File: src/rtl/st2bus.sv
// Packs Avalon-ST samples LSB-first into wide bus words behind a 2-entry FIFO.
// Optional length check at eop is enabled by defining ST2BUS_LEN_CHECK_EN.
module st2bus #(
    parameter int BUS              = 512,
    parameter int ST               = 8,
    parameter int NUM_ST_PER_BUS   = BUS / ST,
    parameter int ST_PER_TURBO_PKT = 1024
) (
    input  logic           clk_400,
    input  logic           rst_n,
    input  logic [ST-1:0]  st_data,
    input  logic           st_valid,
    input  logic           st_sop,
    input  logic           st_eop,
    input  logic           st_error,
    output logic           st_ready,
    output logic [BUS-1:0] bus_data,
    output logic           bus_valid,
    output logic           bus_last,
    output logic           bus_err,
    input  logic           bus_ready,
    output logic           len_err
);

    localparam int SW = (NUM_ST_PER_BUS > 1) ? $clog2(NUM_ST_PER_BUS) : 1;
    localparam logic [SW-1:0] LAST_SLOT = SW'(NUM_ST_PER_BUS - 1);
    localparam logic [13:0] PKT_LEN = 14'(ST_PER_TURBO_PKT);
`ifdef ST2BUS_LEN_CHECK_EN
    localparam logic LEN_CHK = 1'b1;
`else
    localparam logic LEN_CHK = 1'b0;
`endif

    typedef enum logic {IDLE, PACK} state_t;

    state_t         state_q, state_d;
    logic [SW-1:0]  slot_q, slot_d;
    logic [BUS-1:0] pack_q, pack_d;
    logic [13:0]    cnt_q, cnt_d, cnt_inc;
    logic           perr_q, perr_d;
    logic           len_err_q, len_err_d;
    logic [BUS-1:0] mem_q [2];
    logic [BUS-1:0] mem_d [2];
    logic [1:0]     flast_q, flast_d;
    logic [1:0]     ferr_q, ferr_d;
    logic           wr_ptr_q, wr_ptr_d;
    logic           rd_ptr_q, rd_ptr_d;
    logic [1:0]     occ_q, occ_d;

    logic           accept, pop, start, eop_bad;
    logic           wr_en, wr_last, wr_err;
    logic [BUS-1:0] wr_data, cur_word, first_word;

    assign st_ready  = (occ_q != 2'd2);
    assign bus_valid = (occ_q != 2'd0);
    assign bus_data  = bus_valid ? mem_q[rd_ptr_q] : '0;
    assign bus_last  = bus_valid & flast_q[rd_ptr_q];
    assign bus_err   = bus_valid & ferr_q[rd_ptr_q];
    assign len_err   = len_err_q;
    assign accept    = st_valid & st_ready;
    assign pop       = bus_valid & bus_ready;

    always_comb begin
        cnt_inc = (cnt_q == 14'h3FFF) ? cnt_q : cnt_q + 14'd1;
        cur_word = pack_q;
        for (int k = 0; k < NUM_ST_PER_BUS; k++) begin
            if (slot_q == SW'(k)) cur_word[k*ST +: ST] = st_data;
        end
        first_word = '0;
        first_word[ST-1:0] = st_data;

        state_d = state_q;
        slot_d  = slot_q;
        pack_d  = pack_q;
        cnt_d   = cnt_q;
        perr_d  = perr_q;
        start   = 1'b0;
        eop_bad = 1'b0;
        wr_en   = 1'b0;
        wr_data = cur_word;
        wr_last = 1'b0;
        wr_err  = 1'b0;

        if (accept) begin
            unique case (state_q)
                IDLE: start = st_sop;
                PACK: begin
                    if (st_sop) begin
                        // Missing eop: flush the open partial word as errored
                        start = 1'b1;
                        if (slot_q != '0) begin
                            wr_en   = 1'b1;
                            wr_data = pack_q;
                            wr_last = 1'b1;
                            wr_err  = 1'b1;
                        end
                    end else begin
                        pack_d = cur_word;
                        cnt_d  = cnt_inc;
                        perr_d = perr_q | st_error;
                        if (st_eop || slot_q == LAST_SLOT) begin
                            wr_en   = 1'b1;
                            wr_data = cur_word;
                            wr_last = st_eop;
                            eop_bad = st_eop & LEN_CHK & (cnt_inc != PKT_LEN);
                            wr_err  = st_eop & (perr_q | st_error | eop_bad);
                            pack_d  = '0;
                            slot_d  = '0;
                        end else begin
                            slot_d = slot_q + 1'b1;
                        end
                        if (st_eop) state_d = IDLE;
                    end
                end
            endcase

            if (start) begin
                cnt_d  = 14'd1;
                perr_d = st_error;
                if (st_eop || NUM_ST_PER_BUS == 1) begin
                    pack_d  = '0;
                    slot_d  = '0;
                    state_d = st_eop ? IDLE : PACK;
                    // A lone sop+eop colliding with a flush is dropped
                    if (!wr_en) begin
                        wr_en   = 1'b1;
                        wr_data = first_word;
                        wr_last = st_eop;
                        eop_bad = st_eop & LEN_CHK & (PKT_LEN != 14'd1);
                        wr_err  = st_eop & (st_error | eop_bad);
                    end
                end else begin
                    pack_d  = first_word;
                    slot_d  = SW'(1);
                    state_d = PACK;
                end
            end
        end

        len_err_d = len_err_q | eop_bad;

        mem_d    = mem_q;
        flast_d  = flast_q;
        ferr_d   = ferr_q;
        wr_ptr_d = wr_ptr_q;
        rd_ptr_d = rd_ptr_q;
        occ_d    = occ_q;
        if (wr_en) begin
            mem_d[wr_ptr_q]   = wr_data;
            flast_d[wr_ptr_q] = wr_last;
            ferr_d[wr_ptr_q]  = wr_err;
            wr_ptr_d          = ~wr_ptr_q;
        end
        if (pop) rd_ptr_d = ~rd_ptr_q;
        unique case ({wr_en, pop})
            2'b10:   occ_d = occ_q + 2'd1;
            2'b01:   occ_d = occ_q - 2'd1;
            default: occ_d = occ_q;
        endcase
    end

    always_ff @(posedge clk_400) begin
        if (!rst_n) begin
            state_q   <= IDLE;
            slot_q    <= '0;
            pack_q    <= '0;
            cnt_q     <= '0;
            perr_q    <= 1'b0;
            len_err_q <= 1'b0;
            mem_q[0]  <= '0;
            mem_q[1]  <= '0;
            flast_q   <= '0;
            ferr_q    <= '0;
            wr_ptr_q  <= 1'b0;
            rd_ptr_q  <= 1'b0;
            occ_q     <= '0;
        end else begin
            state_q   <= state_d;
            slot_q    <= slot_d;
            pack_q    <= pack_d;
            cnt_q     <= cnt_d;
            perr_q    <= perr_d;
            len_err_q <= len_err_d;
            mem_q     <= mem_d;
            flast_q   <= flast_d;
            ferr_q    <= ferr_d;
            wr_ptr_q  <= wr_ptr_d;
            rd_ptr_q  <= rd_ptr_d;
            occ_q     <= occ_d;
        end
    end

endmodule

File: config.mk
export PLATFORM = asap7
export DESIGN_NAME = st2bus
export DESIGN_NICKNAME = d
export VERILOG_FILES = /design/src/rtl/st2bus.sv
export SDC_FILE = /design/constraint.sdc
export NUM_CORES = 2
export LEC_CHECK = 0
export ABC_AREA = 1
export BUFFER_PORTS_ARGS = -buffer_cell BUFx2_ASAP7_75t_R
export CELL_PAD_IN_SITES_DETAIL_PLACEMENT = 0
export CELL_PAD_IN_SITES_GLOBAL_PLACEMENT = 2
export CORE_MARGIN = 0.75
export CORE_UTILIZATION = 40
export CORNER = TC
export DETAILED_ROUTE_END_ITERATION = 8
export PLACE_DENSITY_LB_ADDON = 0.3
export SYNTH_ARGS = -nofsm -noshare
export SYNTH_HDL_FRONTEND = slang
export SYNTH_SLANG_ARGS = --single-unit
File: constraint.sdc
# times in ps, capacitances in fF
create_clock -name clk_400 -period 490 [get_ports clk_400]
set_input_delay 24.5 -clock clk_400 [delete_from_list [all_inputs] [get_ports clk_400]]
set_output_delay 24.5 -clock clk_400 [all_outputs]
set_load 2 [all_outputs]
File: asap7_excerpts/config.mk
# From asap7/config.mk (excerpt)
# The design's config.mk overrides what is set with ?=.
export DONT_USE_CELLS          = *x1p*_ASAP7* *xp*_ASAP7*
export DONT_USE_CELLS          += SDF* ICG*
export MIN_ROUTING_LAYER       ?= M2
export MIN_CLK_ROUTING_LAYER   ?= M4
export MAX_ROUTING_LAYER       ?= M7
File: asap7_excerpts/tech.lef
# From asap7/lef/asap7_tech_1x_201209.lef (excerpt)
LAYER M2
  TYPE ROUTING ;
  DIRECTION HORIZONTAL ;
  WIDTH 0.018 ;
  PITCH 0.045 0.036 ;
END M2
LAYER M3
  TYPE ROUTING ;
  DIRECTION VERTICAL ;
  PITCH 0.036 ;
  WIDTH 0.018 ;
END M3
LAYER M4
  TYPE ROUTING ;
  DIRECTION HORIZONTAL ;
  PITCH 0.048 ;
  WIDTH 0.024 ;
END M4
LAYER M5
  TYPE ROUTING ;
  DIRECTION VERTICAL ;
  PITCH 0.048 ;
  WIDTH 0.024 ;
END M5
LAYER M6
  TYPE ROUTING ;
  DIRECTION HORIZONTAL ;
  PITCH 0.064 ;
  WIDTH 0.032 ;
END M6
LAYER M7
  TYPE ROUTING ;
  DIRECTION VERTICAL ;
  PITCH 0.064 ;
  WIDTH 0.032 ;
  TYPE ROUTING ;
  DIRECTION VERTICAL ;
END M7
# From asap7/lef/asap7sc7p5t_28_R_1x_220121a.lef (excerpt)
SITE asap7sc7p5t
  CLASS CORE ;
  SIZE 0.054 BY 0.270 ;
END asap7sc7p5t
File: asap7_excerpts/setRC.tcl
# From asap7/setRC.tcl (excerpt)
# kohm/um and fF/um, for estimates until the routed wires are extracted.
set_layer_rc -layer M2 -resistance 4.62311E-02 -capacitance 1.84542E-01
set_layer_rc -layer M3 -resistance 3.63251E-02 -capacitance 1.53955E-01
set_layer_rc -layer M4 -resistance 2.03083E-02 -capacitance 1.89434E-01
set_layer_rc -layer M5 -resistance 1.93005E-02 -capacitance 1.71593E-01
set_layer_rc -layer M6 -resistance 1.18619E-02 -capacitance 1.76146E-01
set_layer_rc -layer M7 -resistance 1.25311E-02 -capacitance 1.47030E-01
set_wire_rc -signal -resistance 3.23151E-02 -capacitance 1.73323E-01
set_wire_rc -clock -resistance 5.13971E-02 -capacitance 1.44549E-01
File: asap7_excerpts/cells.lib
/* Excerpt of the cell library that the flow read, with its values unchanged. It holds, for a
   selection of cell families, the type with the most total area after synthesis. It also covers
   part of the worst setup path after layout. Some of that path's arcs have their delay table, in
   full. The other tables are samples, cut to their first index points. All files have the units and
   conditions of the first. Everything else is left out. */
/* asap7/lib/NLDM/asap7sc7p5t_AO_RVT_TT_nldm_211120.lib.gz */
library (asap7sc7p5t_AO_RVT_TT_nldm_211120) {
  delay_model : table_lookup;
  capacitive_load_unit (1,ff);
  leakage_power_unit : "1pW";
  time_unit : "1ps";
  voltage_unit : "1V";
  nom_temperature : 25;
  nom_voltage : 0.7;
  operating_conditions (PVT_0P7V_25C) {
    process : 1;
    temperature : 25;
    voltage : 0.7;
  }
  cell (AOI21x1_ASAP7_75t_R) {
    area : 0.11664;
    leakage_power () {
      value : 126.959;
    }
    pin (Y) {
      direction : output;
      function : "(!A1 * !B) + (!A2 * !B)";
    }
    pin (A1) {
      direction : input;
      capacitance : 1.11252;
    }
    pin (A2) {
      direction : input;
      capacitance : 0.963289;
    }
    pin (B) {
      direction : input;
      capacitance : 1.13437;
    }
  }
}
/* asap7/lib/NLDM/asap7sc7p5t_INVBUF_RVT_TT_nldm_220122.lib.gz */
library (asap7sc7p5t_INVBUF_RVT_TT_nldm_211120) {
  lu_table_template (delay_template_7x7_x1) {
    variable_1 : input_net_transition;
    variable_2 : total_output_net_capacitance;
  }
  cell (BUFx10_ASAP7_75t_R) {
    area : 0.20412;
    pin (Y) {
      direction : output;
      function : "A";
      timing () {
        related_pin : "A";
        timing_sense : positive_unate;
        timing_type : combinational;
        cell_fall (delay_template_7x7_x1) {
          index_1 ("5, 10, 20, 40, 80, 160, 320");
          index_2 ("5.76, 11.52, 23.04, 46.08, 92.16, 184.32, 368.64");
          values ( \
            "21.6777, 24.6511, 29.5356, 38.0035, 53.8344, 84.8502, 146.617", \
            "23.5471, 26.4885, 31.3623, 39.8417, 55.6574, 86.6947, 148.462", \
            "27.1776, 30.1376, 35.0221, 43.5095, 59.3371, 90.3602, 152.135", \
            "34.1834, 37.1681, 42.0433, 50.4936, 66.3514, 97.2964, 159.043", \
            "44.8089, 48.0645, 53.2207, 61.8474, 77.7196, 108.656, 170.195", \
            "59.4761, 63.0703, 68.6556, 77.7016, 93.6286, 124.613, 186.242", \
            "79.2877, 83.3689, 89.6327, 99.3516, 115.726, 146.59, 208.137" \
          );
        }
      }
    }
    pin (A) {
      direction : input;
      capacitance : 1.20694;
    }
  }
}
/* asap7/lib/NLDM/asap7sc7p5t_OA_RVT_TT_nldm_211120.lib.gz */
library (asap7sc7p5t_OA_RVT_TT_nldm_211120) {
  cell (OAI21x1_ASAP7_75t_R) {
    area : 0.11664;
    leakage_power () {
      value : 140.085;
    }
    pin (Y) {
      direction : output;
      function : "(!A1 * !A2) + (!B)";
    }
    pin (A1) {
      direction : input;
      capacitance : 1.1124;
    }
    pin (A2) {
      direction : input;
      capacitance : 0.952497;
    }
    pin (B) {
      direction : input;
      capacitance : 1.25069;
    }
  }
}
/* asap7/lib/NLDM/asap7sc7p5t_SEQ_RVT_TT_nldm_220123.lib */
library (asap7sc7p5t_SEQ_RVT_TT_nldm_220123) {
  lu_table_template (delay_template_7x7) {
    variable_1 : input_net_transition;
    variable_2 : total_output_net_capacitance;
  }
  power_lut_template (passive_power_template_7x1) {
    variable_1 : input_transition_time;
  }
  cell (DFFHQNx1_ASAP7_75t_R) {
    area : 0.2916;
    leakage_power () {
      value : 229.737;
    }
    pin (QN) {
      direction : output;
      function : "IQN";
    }
    pin (CLK) {
      direction : input;
      capacitance : 0.474736;
      internal_power () {
        when : "(!D * !QN)";
        fall_power (passive_power_template_7x1) {
          index_1 ("5, 10");
          values ( \
            "0.573837, 0.570405" \
          );
        }
      }
    }
    pin (D) {
      direction : input;
      capacitance : 0.558822;
    }
    ff (IQN,IQNN) {
      clocked_on : "CLK";
      next_state : "!D";
    }
  }
  cell (DFFHQNx2_ASAP7_75t_R) {
    area : 0.30618;
    pin (QN) {
      direction : output;
      function : "IQN";
      timing () {
        related_pin : "CLK";
        timing_sense : non_unate;
        timing_type : rising_edge;
        cell_fall (delay_template_7x7) {
          index_1 ("5, 10, 20, 40, 80, 160, 320");
          index_2 ("1.44, 2.88, 5.76, 11.52, 23.04, 46.08, 92.16");
          values ( \
            "56.9558, 62.9899, 72.3888, 86.116, 108.148, 147.468, 223.07", \
            "58.7106, 64.7409, 74.138, 87.8668, 109.908, 149.25, 224.819", \
            "62.0202, 68.0518, 77.445, 91.1746, 113.219, 152.559, 228.128", \
            "67.6857, 73.7106, 83.1076, 96.8401, 118.874, 158.205, 233.794", \
            "75.4957, 81.5261, 90.9239, 104.661, 126.75, 166.058, 241.624", \
            "85.8979, 91.923, 101.313, 115.049, 137.086, 176.45, 252.002", \
            "99.8237, 105.834, 115.222, 128.96, 151.034, 190.395, 266.077" \
          );
        }
      }
    }
    pin (CLK) {
      direction : input;
      capacitance : 0.474859;
    }
    pin (D) {
      direction : input;
      capacitance : 0.559029;
    }
    ff (IQN,IQNN) {
      clocked_on : "CLK";
      next_state : "!D";
    }
  }
}
/* asap7/lib/NLDM/asap7sc7p5t_SIMPLE_RVT_TT_nldm_211120.lib.gz */
library (asap7sc7p5t_SIMPLE_RVT_TT_nldm_211120) {
  lu_table_template (delay_template_7x7_x1) {
    variable_1 : input_net_transition;
    variable_2 : total_output_net_capacitance;
  }
  cell (NAND2x1_ASAP7_75t_R) {
    area : 0.08748;
    leakage_power () {
      value : 91.2355;
    }
    pin (Y) {
      direction : output;
      function : "(!A) + (!B)";
    }
    pin (A) {
      direction : input;
      capacitance : 0.990183;
    }
    pin (B) {
      direction : input;
      capacitance : 0.990331;
    }
  }
  cell (NAND2x2_ASAP7_75t_R) {
    area : 0.1458;
    pin (Y) {
      direction : output;
      function : "(!A) + (!B)";
      timing () {
        related_pin : "B";
        timing_sense : negative_unate;
        timing_type : combinational;
        cell_rise (delay_template_7x7_x1) {
          index_1 ("5, 10, 20, 40, 80, 160, 320");
          index_2 ("1.44, 2.88, 5.76, 11.52, 23.04, 46.08, 92.16");
          values ( \
            "8.55846, 11.6375, 17.5814, 29.141, 52.0179, 97.6616, 188.907", \
            "10.295, 13.3457, 19.2224, 30.8196, 53.7091, 99.3381, 190.594", \
            "13.4508, 16.9193, 22.8014, 34.3481, 57.3793, 103.087, 194.19", \
            "17.9853, 22.6464, 30.0821, 42.0118, 64.8345, 110.384, 201.503", \
            "24.4276, 30.8978, 40.9095, 56.0028, 79.8764, 125.16, 216.191", \
            "33.6499, 42.5444, 56.2274, 77.4247, 108.551, 155.981, 247.081", \
            "47.8284, 59.1631, 78.1231, 107.036, 149.713, 212.42, 307.624" \
          );
        }
      }
    }
    pin (A) {
      direction : input;
      capacitance : 1.92205;
    }
    pin (B) {
      direction : input;
      capacitance : 2.03952;
    }
  }
  cell (NOR2x1_ASAP7_75t_R) {
    area : 0.08748;
    leakage_power () {
      value : 82.0628;
    }
    pin (Y) {
      direction : output;
      function : "(!A * !B)";
    }
    pin (A) {
      direction : input;
      capacitance : 1.00136;
    }
    pin (B) {
      direction : input;
      capacitance : 1.01718;
    }
  }
}
### Yosys cells after proc, flatten, opt, wreduce, memory -nomap -nowiden

Index checks and enable logic that the tools add are counted.

* flip-flop bits (word level): 1552
* bits in latches: 0
* RAM bits: 0
* bits in read-only memories: 0
* bits of input ports: 15
* word-level logic and storage cells: 237
* memories: 0

* add/subtract/negate cells: 3
* multipliers: 0
* divide/modulo/power cells: 0
* order comparisons: 6
* equal/unequal tests: 67
* shift-type cells: 0
* muxes and demuxes: 129
* bitwise gates (word level): 12
* reductions and logical operators: 9

Operators by type and width (count)
* 2-to-1 mux 512 bit: 16
* bitwise mux 1024 bit: 1
* 2-to-1 mux 8 bit: 65
* demux 512 bit (select 1 bit): 1
* equality test 6 bit, second input constant: 32
* equality test 6 x 5 -> 1 bit, second input constant: 16
* equality test 6 x 4 -> 1 bit, second input constant: 8
* 2-to-1 mux 1 bit: 37
* equality test 6 x 3 -> 1 bit, second input constant: 4
* 2-to-1 mux 6 bit: 4
* equality test 6 x 2 -> 1 bit, second input constant: 2
* adder 6 x 1 -> 6 bit, second input constant: 1
* bitwise AND 1 bit: 6
* equality test 6 x 1 -> 1 bit, second input constant: 1
* zero test 6 bit: 1
* nonzero test 2 bit: 3
* nonzero test 6 bit: 1
* bitwise mux 2 bit: 2
* greater-or-equal comparator 2 bit, second input constant: 2
* less-than comparator 1 x 2 -> 1 bit, second input constant: 2
* inverter 1 -> 2 bit: 2
* one-hot mux 2 bit (2 select lines): 1
* inverter 1 bit: 3
* AND reduction 3 bit: 1
* other kinds (13): 14

### Longest topological paths before layout

* depth after elaboration: 11
* depth in mapped cells: 13

### Least setup slack after synthesis

Ideal clock, no wire load.

* kind: register to register
* from: register slot_q[0]
* to: register mem_q[423] in the netlist's numbering
* library setup time: 21.5 ps
* arrival: 364.5 ps
* setup slack: 104.0 ps
* stages on the path, launching flop included: 13
* path buffers: 3
* cell sequence: DFFHQNx1 > NAND2x1 > NOR2x2 > NAND2x2 > OAI21x1 > OAI21x1 > NAND2x1 > NOR2x1 > BUFx3 > BUFx3 > BUFx3 > NAND2x1 > AOI21x1

* cells in the longest elaborated chain, start to end: 11
* elaborated cells between the ends (all ways): 21
* classes of those cells: eq/ne: 2; mux: 17; reduce/logical: 2

RTL lines
* from (decl): RTL line 37 `logic [SW-1:0] slot_q, slot_d;`
* from (signal assigned): RTL line 179 `slot_q <= slot_d;`
* equality test 6 bit: RTL line 101 `if (st_eop || slot_q == LAST_SLOT) begin`
* logical OR 1 bit: RTL line 101
* 2-to-1 mux 1 bit: RTL line 101
* 2-to-1 mux 1 bit: RTL line 88 `if (st_sop) begin`
* 2-to-1 mux 1 bit: RTL line 85 `unique case (state_q)`
* 2-to-1 mux 1 bit: RTL line 84 `if (accept) begin`
* 2-to-1 mux 512 bit: RTL line 125 `if (!wr_en) begin`
* 2-to-1 mux 512 bit: RTL line 120 `if (st_eop || NUM_ST_PER_BUS == 1) begin`
* 2-to-1 mux 512 bit: RTL line 117 `if (start) begin`
* 2-to-1 mux 512 bit: RTL line 84
* bitwise mux 1024 bit: RTL line 149 `mem_d[wr_ptr_q] = wr_data;`
* to (signal assigned): RTL line 184 `mem_q <= mem_d;`
* to (decl): RTL line 42 `logic [BUS-1:0] mem_q [2];`

Parallel ways exist; a longest one is shown, timed or not. The select of a mux whose other input is x is not followed.
A chain may end at the register's enable or synchronous reset.

### Worst setup path in the final report

* from: register slot_q[4]
* to: register mem_q[415] in the netlist's numbering

The elaborated chain is that of the path after synthesis.

### Cells and area after synthesis, for the excerpt's cell types

Cells by type
* DFFHQNx1: count 1552, area of all instances 452.563 sq um
* NAND2x1: count 2052, area of all instances 179.509 sq um
* OAI21x1: count 1419, area of all instances 165.512 sq um
* AOI21x1: count 1094, area of all instances 127.604 sq um
* NOR2x1: count 1079, area of all instances 94.391 sq um
* NAND2x2: count 5, area of all instances 0.729 sq um
* types not in the excerpt (20): count 5551, area of all instances 427.952 sq um
* total: count 12752, area of all instances 1448.261 sq um

### Slew, load and delay along the final worst setup path

Extracted parasitics: loads include the wires, and delays are computed at the effective capacitance, not at the whole load.

* kind: register to register
* clock arrival at the launching flip-flop: 125.6 ps

Arc by arc
* DFFHQNx2: arc CLK -> QN, edges rise -> fall, wire delay to the input 0.0 ps, input slew 16.0 ps, output load 8.95 fF, arc delay 83.4 ps, output arrival 209.0 ps
* NAND2x2: arc B -> Y, edges fall -> rise, wire delay to the input 0.7 ps, input slew 53.8 ps, output load 1.98 fF, arc delay 22.1 ps, output arrival 231.8 ps
* BUFx3: arc A -> Y, edges rise -> rise, wire delay to the input 0.0 ps, input slew 25.7 ps, output load 10.12 fF, arc delay 33.1 ps, output arrival 265.0 ps
* NOR3x1: arc C -> Y, edges rise -> fall, wire delay to the input 0.4 ps, input slew 36.4 ps, output load 3.27 fF, arc delay 31.5 ps, output arrival 296.8 ps
* NOR2x1: arc B -> Y, edges fall -> rise, wire delay to the input 0.2 ps, input slew 35.9 ps, output load 2.10 fF, arc delay 22.7 ps, output arrival 319.8 ps
* NAND2x2: arc B -> Y, edges rise -> fall, wire delay to the input 0.2 ps, input slew 28.8 ps, output load 3.91 fF, arc delay 16.7 ps, output arrival 336.7 ps
* BUFx10: arc A -> Y, edges fall -> fall, wire delay to the input 0.3 ps, input slew 20.5 ps, output load 30.13 fF, arc delay 31.6 ps, output arrival 368.5 ps
* BUFx24: arc A -> Y, edges fall -> fall, wire delay to the input 13.9 ps, input slew 52.9 ps, output load 107.70 fF, arc delay 46.2 ps, output arrival 428.6 ps
* OA21x2: arc B -> Y, edges fall -> fall, wire delay to the input 69.1 ps, input slew 217.0 ps, output load 1.21 fF, arc delay 53.1 ps, output arrival 550.8 ps
* NOR2x1: arc B -> Y, edges fall -> rise, wire delay to the input 0.1 ps, input slew 14.7 ps, output load 2.52 fF, arc delay 18.3 ps, output arrival 569.2 ps
* NAND2x1: arc A -> Y, edges rise -> fall, wire delay to the input 0.4 ps, input slew 30.4 ps, output load 1.02 fF, arc delay 13.1 ps, output arrival 582.7 ps
* AOI21x1: arc A2 -> Y, edges fall -> rise, wire delay to the input 0.1 ps, input slew 21.1 ps, output load 0.67 fF, arc delay 14.1 ps, output arrival 596.8 ps

* arrival: 596.9 ps
* required time: 591.0 ps
* setup slack: -5.9 ps

==> out/qor.yml <==
grt_max_degree: 128
wl_m3_mm: 20.6
overflow: 0
cts_root_buffer: "BUFx16f"
hp-class: "input pin to register"
yosys.cell_count.top_type: "NAND2x1"
finClkSkew_ps: 13.3
syn_nets: 12800
ys_seq_elements: 1552
core_area_um2: 3610
final_util_pct: 42.5
routed_wl_mm: 41.0
cellLeakagePower_nw: 1630
initial_core_util_pct: 40.2
syn_avg_cell_area_um2: 0.114
p_sw_share_pct: 25.1
setup_ws_ps: -5.89
dpl_cell_area_um2: 1470
highest_layer: "M5"
powerDensity_nw_per_um2: 5700
m2_length_mm: 16.7
ant_nets: 0
dp.final_hpwl_mm: 25.5
cp-start-kind: "register"
synth.area.top_cells: "DFFHQNx1, NAND2x1, OAI21x1"
ys_types: 26
wl_per_cell_um: 3.06
final_cell_area_um2: 1530
rsz0062_at_grt: "yes"
htree_levels: 3
area_delta_synth_final_pct: 5.79
first_global_vias: 96300
viasPerCell: 7.98
critPathMaxFanout: 98
slew_viol_final: 0
drive_above_1_share_pct: 24.6
grt_usage_pct: 12.5
ys_async_sr_fraction_pct: 0
critical_path_class: "register to register"
firstDrtPassIters: 4
cp.arrival_ps: 597
relSlewSlack_pct: 4.23
finalNetCount: 12700
grt_pass1_wl_mm: 59.3
status: "finished with violations"
vias: 107000
cts_made_buffers: 102
clk_latency_ps: 127
final_hold_viol_count: 0
seqPwrFrac_pct: 43.1
clk_pin_slew_worst_paths_ps: 16
p_total_mw: 8.73
vdd_drop_max_v: 0.00357
synthFlopType: "DFFHQNx1"
report.final.setup_viol: 6
pwr-share-comb_pct: 10.8
drt_iter0_markers: 1396
cts_tree: "built"
synthCells: 12800
fmaxAchievable_mhz: 2020
synth_area_leader_cell: "DFFHQNx1"
numPortBuffers: 530
power.share.clock_pct: 46.1
worstMarginPinSlew_ps: 306
syn_area_um2: 1450
gp_congestion: 0.555
clk_path_buf_depth: 4
period_needed_ps: 496
violations: "negative setup slack"
dieArea_um2: 3800
power.internal_mw: 6.54
ys_top_cells_by_count: "NAND2x1, INVx1, DFFHQNx1, OAI21x1, AOI21x1"
cts.sinks: 1552
end_kind: "register"
hold_ws_ps: 24.4
drc_errors: 0
fp-row-count: 222
fp.dieH_um: 61.7
ios: 532
yosys_warnings: 1
maxCapViolCount: 0
wl_m4_mm: 2.95
yosysTopAreaCellShare_pct: 31.2
antenna_cells: 0
synth_seq_area_share_pct: 31.2
die_w_um: 61.7
cp_data_required_time_ps: 591
switching_power_mw: 2.19
fin_crit_sh_pct: 101
[routing by layer]
layer / vias up / global-route usage [%]
M1: 40300 / -
M2: 61100 / 30.0
M3: 5000 / 26.5
M4: 609 / 2.19
M5: 0 / 1.69
M6: 0 / 0
M7: - / 0
[area by class of cell]
cell class	count	area, um^2
tie	1	0.0437
clock inverter	29	4.24
multi-input combinational	8485	842
sequential	1552	453
inverter	1569	69.5
fill	18400	2070
tap	668	19.5
timing repair buffer	944	90.7
clock buffer	154	53.6
[worst paths after layout]
kind / start / to / slack, ps / cells after the start
setup / recovery: slot_q[4]$_SDFFE_PN0P_ / mem_q[415]$_SDFFE_PN0P_ / -6 / 11
hold / removal: rst_n / pack_q[105]$_SDFFE_PN0P_ / 24 / 6
setup reg to reg: slot_q[4]$_SDFFE_PN0P_ / mem_q[415]$_SDFFE_PN0P_ / -6 / 11
hold reg to reg: mem_q[351]$_SDFFE_PN0P_ / mem_q[351]$_SDFFE_PN0P_ / 62 / 3
[timing repair]
item | 4_1_cts | 5_1_grt
hold buffers | 49 | 1
resized for setup | 24 | 18
setup buffers | 6 | 2
gates cloned | 2 | 1
endpoints found under the setup margin | 514 | 324
pin swaps | 0 | 1
endpoints found under the hold margin | 179 | 4
[registers in the layout, summed over array words and instances (netlist names)]
name / flops
wr_ptr_q: 1
flast_q: 2
pack_q: 512
rd_ptr_q: 1
perr_q: 1
mem_q: 1024
occ_q: 2
slot_q: 6
state_q: 1
ferr_q: 2
[placed cells by master, fill, tap and decap left out, types with 2 or more instances in the layout]
master and instances:
NAND2x1 2047, INVx6 4, BUFx6f 130, INVx4 4, NAND2x2 10, OAI22x1 17
BUFx3 179, NOR2x1 1078, BUFx8 2, BUFx16f 12, AOI21x1 1094, BUFx2 592
AO22x1 96, AND2x2 870, BUFx12f 3, DFFHQNx2 3, BUFx4 3, BUFx24 114
BUFx4f 16, OR3x1 59, INVx1 1551, OA21x2 1093, NAND3x1 4, AO32x1 2
OAI21x1 1419, DFFHQNx1 1547, OR4x1 256, DFFHQNx3 2, INVx3 22, NOR2x2 4
BUFx10 47, AO21x1 430, INVx5 6, INVx2 3
[worst max-delay path: stages (launching register included)]
cell and delay (ps):
DFFHQNx2 83, NAND2x2 22, BUFx3 33, NOR3x1 31
NOR2x1 23, NAND2x2 17, BUFx10 32, BUFx24 46
OA21x2 53, NOR2x1 18, NAND2x1 13, AOI21x1 14
[stage by stage]
stage / worst slack, ps / TNS, ps / instances
floorplan: 104 / 0 / 12800
finish: -5.89 / -18.1 / 13400
global route: -19.1 / -360 / 13400
global placement: 32.6 / 0 / 13200
detailed placement: 28.4 / 0 / 13200
CTS: 1.69 / 0 / 13400
[cells by family (layout without fill, tap and decap cells)]
| family | count (synthesis) | in the layout | share of synthesized area [%] |
|---|---|---|---|
| buf+inv | 2714 | 2696 | 10.7 |
| simple gates | 4331 | 4331 | 26.5 |
| compound gates | 4154 | 4154 | 31.6 |
| other cells | 1 | 1 | 0.00302 |
| flops | 1552 | 1552 | 31.2 |
[power by group through the flow]
stage          sequential (mW)  combinational, mW  clock [mW]
2_1_floorplan             3.89              0.766           0
3_3_place_gp              3.90              0.923           0
3_5_place_dp              3.90              0.922           0
4_1_cts                   3.77              0.940        4.05
5_1_grt                   3.76              0.981        4.17
6_report                  3.77              0.942        4.02
Power figures use the tool's default switching activity.
